===== src/rtl/addsub_acc.sv =====
// Registered add/subtract unit with an accumulator, optional signed saturation,
// sticky overflow flags and a single-entry valid/ready output stage.
module addsub_acc #(
    parameter int WIDTH  = 8,
    parameter bit SAT_EN = 1'b0
) (
    input  logic             clk,
    input  logic             rst_n,
    input  logic [WIDTH-1:0] x,
    input  logic [WIDTH-1:0] y,
    input  logic [1:0]       mode,
    input  logic             clr,
    input  logic             in_valid,
    output logic             in_ready,
    output logic [WIDTH-1:0] s,
    output logic             ovu,
    output logic             ovs,
    output logic             out_valid,
    input  logic             out_ready,
    output logic [WIDTH-1:0] acc,
    output logic             stku,
    output logic             stks
);

    localparam logic [WIDTH-1:0] SAT_MAX = {1'b0, {(WIDTH-1){1'b1}}};
    localparam logic [WIDTH-1:0] SAT_MIN = {1'b1, {(WIDTH-1){1'b0}}};

    logic             accept;
    logic             use_acc;
    logic             sub;
    logic [WIDTH-1:0] op_a;
    logic [WIDTH-1:0] op_b;
    logic [WIDTH-1:0] op_b_inv;
    logic [WIDTH:0]   sum;
    logic [WIDTH-1:0] raw;
    logic             carry_out;
    logic             carry_msb;
    logic             ovu_c;
    logic             ovs_c;
    logic [WIDTH-1:0] res;

    // The output stage can take a new result whenever it is empty or being drained.
    assign in_ready = !out_valid || out_ready;
    assign accept   = in_valid && in_ready;

    assign use_acc  = mode[1];
    assign sub      = mode[0];

    // A clear arriving with an accumulate operation makes the accumulator read as zero.
    assign op_a     = use_acc ? (clr ? '0 : acc) : x;
    assign op_b     = use_acc ? x : y;
    assign op_b_inv = op_b ^ {WIDTH{sub}};

    assign sum       = {1'b0, op_a} + {1'b0, op_b_inv} + {{WIDTH{1'b0}}, sub};
    assign raw       = sum[WIDTH-1:0];
    assign carry_out = sum[WIDTH];
    assign carry_msb = op_a[WIDTH-1] ^ op_b_inv[WIDTH-1] ^ raw[WIDTH-1];
    assign ovs_c     = carry_msb ^ carry_out;
    assign ovu_c     = carry_out ^ sub;

    // NOTE: res gets a default before the conditional so no latch is inferred.
    always_comb begin
        res = raw;
        if (SAT_EN && ovs_c) begin
            res = op_a[WIDTH-1] ? SAT_MIN : SAT_MAX;
        end
    end

    // NOTE: all state below uses non-blocking assignments so every register
    // samples pre-edge values regardless of process ordering.
    always_ff @(posedge clk or negedge rst_n) begin
        if (!rst_n) begin
            s         <= '0;
            ovu       <= 1'b0;
            ovs       <= 1'b0;
            out_valid <= 1'b0;
        end else if (accept) begin
            s         <= res;
            ovu       <= ovu_c;
            ovs       <= ovs_c;
            out_valid <= 1'b1;
        end else if (out_ready) begin
            out_valid <= 1'b0;
        end
    end

    always_ff @(posedge clk or negedge rst_n) begin
        if (!rst_n) begin
            acc <= '0;
        end else if (accept && use_acc) begin
            acc <= res;
        end else if (clr) begin
            acc <= '0;
        end
    end

    // On clear-with-accept the sticky flags restart from this operation alone.
    always_ff @(posedge clk or negedge rst_n) begin
        if (!rst_n) begin
            stku <= 1'b0;
            stks <= 1'b0;
        end else if (accept) begin
            stku <= (stku && !clr) || ovu_c;
            stks <= (stks && !clr) || ovs_c;
        end else if (clr) begin
            stku <= 1'b0;
            stks <= 1'b0;
        end
    end

endmodule

===== config.mk =====
export PLATFORM = asap7
export DESIGN_NAME = addsub_acc
export DESIGN_NICKNAME = d
export VERILOG_FILES = /design/src/rtl/addsub_acc.sv
export SDC_FILE = /design/constraint.sdc
export NUM_CORES = 1
export LEC_CHECK = 0
export ABC_AREA = 1
export BUFFER_PORTS_ARGS = -buffer_cell BUFx2_ASAP7_75t_R
export CAP_MARGIN = 20
export CORE_MARGIN = 1.5
export CORE_UTILIZATION = 35
export CORNER = WC
export CTS_CLUSTER_SIZE = 14
export DETAILED_ROUTE_END_ITERATION = 16
export PLACE_DENSITY = 0.61
export SLEW_MARGIN = 0
export SYNTH_ARGS = -nofsm -noshare
export SYNTH_HDL_FRONTEND = slang
export SYNTH_SLANG_ARGS = --single-unit

===== constraint.sdc =====
# times in ps, capacitances in fF
create_clock -name clk -period 770 [get_ports clk]
set_clock_uncertainty 20 [all_clocks]
set_input_delay 38.5 -clock clk [delete_from_list [all_inputs] [get_ports clk]]
set_output_delay 38.5 -clock clk [all_outputs]
set_load 5 [all_outputs]

==> metrics, run 1 <==
Layout Utilization=42.7%; Fill cells=479; RSZ-0062 raised after global routing=false; via count=2,285; Post-CTS Repair Setup Buffers=0; Reg2Reg Setup Slack=143 ps; Post-Synthesis Cell Area=31.6 um2; area of the multi-input gates=19.4 um2; Iter 0 DRT Violations=35; setup_tns=0 ps; CP Max Fanout=3; reg2reg end=s[5]; Pwr Density=2790 nW/um2; Clk Latency, worst-skew pair=72 ps; first-pass GRT wire length=1010 um; DR DRC count=0; grt M4 use=0.964%; CP bufs+invs=2; die area=156 um2; Crit path arrival time=654 ps; Mapped Cells=273; Final Routed Wirelength=609 um; vias in the first global route=2,178; sequential share of the synthesized area=25.2%; CTS buffer count=3; I/O pins=45; share of cells above drive strength 1=26.3%; die width=12.5 um; delay-heaviest family, CP=compound AO/OA/AOI/OAI gates; final setup fails=0; Syn-to-layout area delta=17.3%; Hold/Removal Path Class=input port to async pin; Final Instance Area=37.0 um2; remaining antenna violation count after routing=0; Worst EP required=797 ps; Top Usage Layer GRT=M2; routability congestion estimate=0.527; run status=finished, final reports clean; crit path from=acc[0]; largest net degree at the start of global routing=29; GR Overflow Total=0; 1st-pass router iterations=2; clk slew on worst S/H paths=55 ps; M3 Resource Use GR=9.38%; routing usage on M2=12.3%; ANT cells=0; fmax=1600 MHz; Total GRT Usage=4.98%; Startpoint Class=flop; critical path, cell by cell=INVx1, AND3x1, AO21x1, NOR2x1, AO21x1, FAx1, INVx1, FAx1, OAI21x1, OAI21x1, XOR2x2, NAND2x1, OA21x2; Yosys reg bits=21; Clock Sinks=21; Netlist cell types=28; Core Rows=34; Root Driver=BUFx2; post-route insts no fill=406; # hold bufs at CTS=7; slew of the pin with the lowest slew margin=220 ps; Cell Area, Placed=36.1 um2; worst vdd rail ir drop=1.15 mV; FF-to-FF path depth=13; CTS max path bufs=2; TritonCTS clock tree=built; nets=364; Setup CP Type=flop to flop; placed cells=395; slowest CP cell=DFFASRHQNx1; slew margin rel.=31.3%; Setup crit end kind=flop; period utilization=81.4%; Tmin final=627 ps; final hold slack=3.99 ps; max-slew violations=0; Static Leak=0.340 uW; CORE AREA=86.8 um2; PortBufs=44; post-CTS sizing=0; Vias/cell=5.63; Synth Area per Inst=0.116 um2; Die Ht=12.5 um; Initial Utilization=36.4%; H-tree depth=1; max cap viols=0; register area=7.96 um2; reg2reg start=acc[0]; Avg WL per Cell=1.50 um; Synth Warn #=1; Fin. Hold Viols=0; dpl hpwl=523 um; Max stage delay on crit path=105 ps
-- layout make-up --
type                    instances  area share [%]
flip-flops and latches         21            21.5
inverters                      54            6.85
multi-input cells             186            52.4
tie cells                      21            2.48
well taps                      68            5.35
repair buffers                 52            10.2
clock buffers                   4            1.14
-- worst max-delay path by stage --
| stage | to | slack (ps) | depth (start not counted) |
|---|---|---|---|
| final | s[5] | 143 | 13 |
| after global routing | s[5] | 112 | 13 |
| after CTS | s[5] | 139 | 13 |
| after detailed placement | s[5] | 133 | 13 |
| after global placement | s[5] | 143 | 13 |
| after floorplan | s[5] | 132 | 13 |
-- cell families after synthesis --
| logic type | after synthesis | share of synthesized area (%) |
|---|---|---|
| AOI/OAI and AO/OA | 87 | 30.2 |
| xor gates and xnor gates | 7 | 3.56 |
| adders and majority gates | 2 | 1.29 |
| buffers and inverters | 65 | 13.1 |
| DFF | 21 | 25.2 |
| other | 1 | 0.139 |
| and+or+nand+nor | 90 | 26.5 |
-- cell usage in the layout (no fill, tap or decap) --
cell,instances
NAND2x1,32
AND2x2,8
INVx4,1
INVx3,1
FAx1,2
BUFx2,55
AO21x1,21
INVx1,48
TIEHIx1,21
BUFx10,1
INVx2,3
AND3x1,7
XOR2x2,7
NOR2x2,2
OA21x2,1
OAI21x1,36
OR2x2,5
DFFASRHQNx1,21
OR3x1,1
AOI21x1,29
INVx5,1
NOR2x1,29
NAND3x1,2
NAND2x2,4
-- power breakdown --
group | switching, uW | leakage (uW) | total [uW] | internal [uW]
Clock | 7.91 | 0.00707 | 15.3 | 7.41
Sequential | 1.89 | 0.0477 | 29.3 | 27.4
Combinational | 37.0 | 0.285 | 58.7 | 21.4
-- layer usage --
layer / vias to the layer above / wire [um]
M2: 1202 / 271
M3: 109 / 265
M6: 0 / 0
M1: 954 / -
M4: 20 / 43
M7: - / 0
M5: 0 / 28
-- stage by stage --
stage / setup slack [ps] / power (uW)
after floorplan: 132 / 77.7
after global placement: 143 / 88.6
after detailed placement: 133 / 88.9
after CTS: 139 / 104
after global routing: 112 / 108
final: 143 / 103
-- synth_stat cells --
master / number / area share [%]
OA21x2: 1 / 0.32
INVx1: 48 / 6.7
AO21x1: 21 / 5.8
DFFASRHQNx1: 21 / 25
BUFx12f: 2 / 1.7
AND3x1: 7 / 1.9
NAND3x1: 2 / 1.0
AOI21x1: 29 / 11
INVx3: 1 / 0.23
BUFx6f: 3 / 1.4
NOR2x2: 2 / 0.92
AND2x2: 8 / 2.2
XOR2x2: 7 / 3.6
OR2x2: 5 / 1.4
NOR2x1: 29 / 8.0
BUFx3: 1 / 0.28
NAND2x1: 32 / 8.9
BUFx4f: 2 / 0.74
TIEHIx1: 1 / 0.14
OAI21x1: 36 / 13
NAND2x2: 4 / 1.8
INVx4: 1 / 0.28
OR3x1: 1 / 0.28
BUFx2: 2 / 0.46
BUFx8: 1 / 0.55
INVx5: 1 / 0.32
FAx1: 2 / 1.3
INVx2: 3 / 0.55
-- flip-flops by register name, indices dropped and copies added, names as in the netlist --
signal and count:
out_valid 1, ovs 1, ovu 1, acc 8, s 8, stks 1, stku 1
-- worst min-delay path, stage by stage --
cell and delay (ps):
BUFx2 19, BUFx2 24, BUFx2 71
Power figures use the tool's default switching activity.
==> run 2: changes to the inputs <==
==> constraint.sdc (replaced) <==
# times in ps, capacitances in fF
create_clock -name clk -period 640 [get_ports clk]
set_clock_uncertainty 20 [all_clocks]
set_input_delay 32 -clock clk [delete_from_list [all_inputs] [get_ports clk]]
set_output_delay 32 -clock clk [all_outputs]
set_load 5 [all_outputs]
==> metrics, run 2 (synthesized netlist as in run 1, its figures left out) <==
reg2reg end=s[5]; commonest non-fill, non-tap cell in the layout=BUFx2; biggest regs=acc (8), s (8); clk slew on worst S/H paths=55 ps; dpl hpwl=510 um; Fin. Hold Viols=0; TritonCTS clock tree=built; Setup CP Type=flop to flop; Iter 0 DRT Violations=59; final hold slack=11.7 ps; CTS max path bufs=2; Initial Utilization=36.4%; Root Driver=BUFx2; remaining antenna violation count after routing=0; Clk Latency, worst-skew pair=69 ps; reg2reg start=acc[0]; RSZ-0062 raised after global routing=false; GR Overflow Total=0; Die Ht=12.5 um; most frequent cells in the layout=62 x BUFx2, 48 x INVx1, 36 x OAI21x1; Vias/cell=5.54; Pwr Density=3220 nW/um2; Avg WL per Cell=1.46 um; DR DRC count=0; Syn-to-layout area delta=18.6%; die width=12.5 um; Startpoint Class=flop; first-pass GRT wire length=1030 um; run status=finished, final reports clean; crit path from=acc[0]; M4 wire length=48 um; I/O pins=45; top sig layer=M5; Worst EP required=663 ps; vias in the first global route=2,200; fmax=1630 MHz; Clock Sinks=21; H-tree depth=1; largest net degree at the start of global routing=32; Total GRT Usage=4.98%; FF-to-FF path depth=13; max-slew violations=0; CTS buffer count=3; Tmin final=612 ps; Reg2Reg Setup Slack=28 ps; Hold Path End=ovs; DR WL M3=271 um; 1st-pass router iterations=2; max cap viols=0; CP Max Fanout=3; nets=371; CORE AREA=86.8 um2; Crit path arrival time=635 ps; slew margin rel.=48.9%; period utilization=95.6%; final setup fails=0; worst vdd rail ir drop=1.15 mV; setup_tns=0 ps; via count=2,287; Setup crit end kind=flop; Final Routed Wirelength=602 um; Hold/Removal Path Class=input port to flop; share of cells above drive strength 1=27.8%; die area=156 um2; PortBufs=44; Hold Path Stages=4; Hold Crit Start=in_valid; Core Rows=34; post-CTS sizing=0; M2 WL=262 um; Static Leak=0.344 uW; ANT cells=0; slew of the pin with the lowest slew margin=163 ps; routability congestion estimate=0.529
run 2: cell types whose count changed in the layout (fill, tap and decap cells not counted):
| cell | previous run | this run |
|---|---|---|
| BUFx2 | 55 | 62 |
| BUFx3 | 0 | 1 |
| BUFx10 | 1 | 0 |
run 2: area by class of cell:
| cell class | count | area (um2) |
|---|---|---|
| Multi-Input combinational cell | 186 | 19.4 |
| Tap cell | 68 | 1.98 |
| Timing Repair Buffer | 59 | 4.32 |
| Fill cell | 507 | 49.3 |
| Sequential cell | 21 | 7.96 |
| Clock buffer | 4 | 0.292 |
| Inverter | 54 | 2.54 |
| Tie cell | 21 | 0.919 |
run 2: worst max path at each step:
stage	end	slack (ps)	cells past startpoint
finish	s[5]	28	13
global route	stku	4	15
CTS	s[5]	10	13
detailed placement	s[5]	20	13
global placement	s[5]	25	13
floorplan	s[5]	2	13
run 2: timing repair:
item	4_1_cts	5_1_grt
setup buffers	0	3
setup endpoints to repair	0	4
hold endpoints to repair	27	0
hold buffers	8	0
run 2: stage by stage:
stage	setup WS (ps)	utilization (%)	cells	total power, uW	area (um2)
final	27.9	43.1	413	120	37.4
after global routing	3.93	43.1	413	126	37.4
after CTS	10.2	42.9	410	121	37.2
after detailed placement	19.6	41.9	398	107	36.3
after global placement	24.9	41.9	398	106	36.3
after floorplan	2.35	-	293	93.4	32.4
run 2: where the power goes:
group / switching (uW) / leakage, uW / internal (uW) / total (uW)
sequential: 2.22 / 0.0477 / 32.9 / 35.2
combinational: 44.6 / 0.292 / 26.5 / 71.4
clock: 8.88 / 0.00377 / 4.96 / 13.8
total: 55.7 / 0.344 / 64.4 / 120
run 2: routing by layer:
metal,GRT usage (%),vias to the layer above
M1,-,968
M7,0,-
M4,1.17,15
M6,0,0
M5,1.15,0
M2,12.4,1219
M3,9.46,85
run 2: critical path: stages, from the launching register on:
cell,delay (ps)
DFFASRHQNx1,103
INVx1,25
AND3x1,39
AO21x1,33
NOR2x1,18
AO21x1,42
FAx1,42
INVx1,37
FAx1,61
OAI21x1,32
OAI21x1,30
XOR2x2,51
NAND2x1,17
OA21x2,35
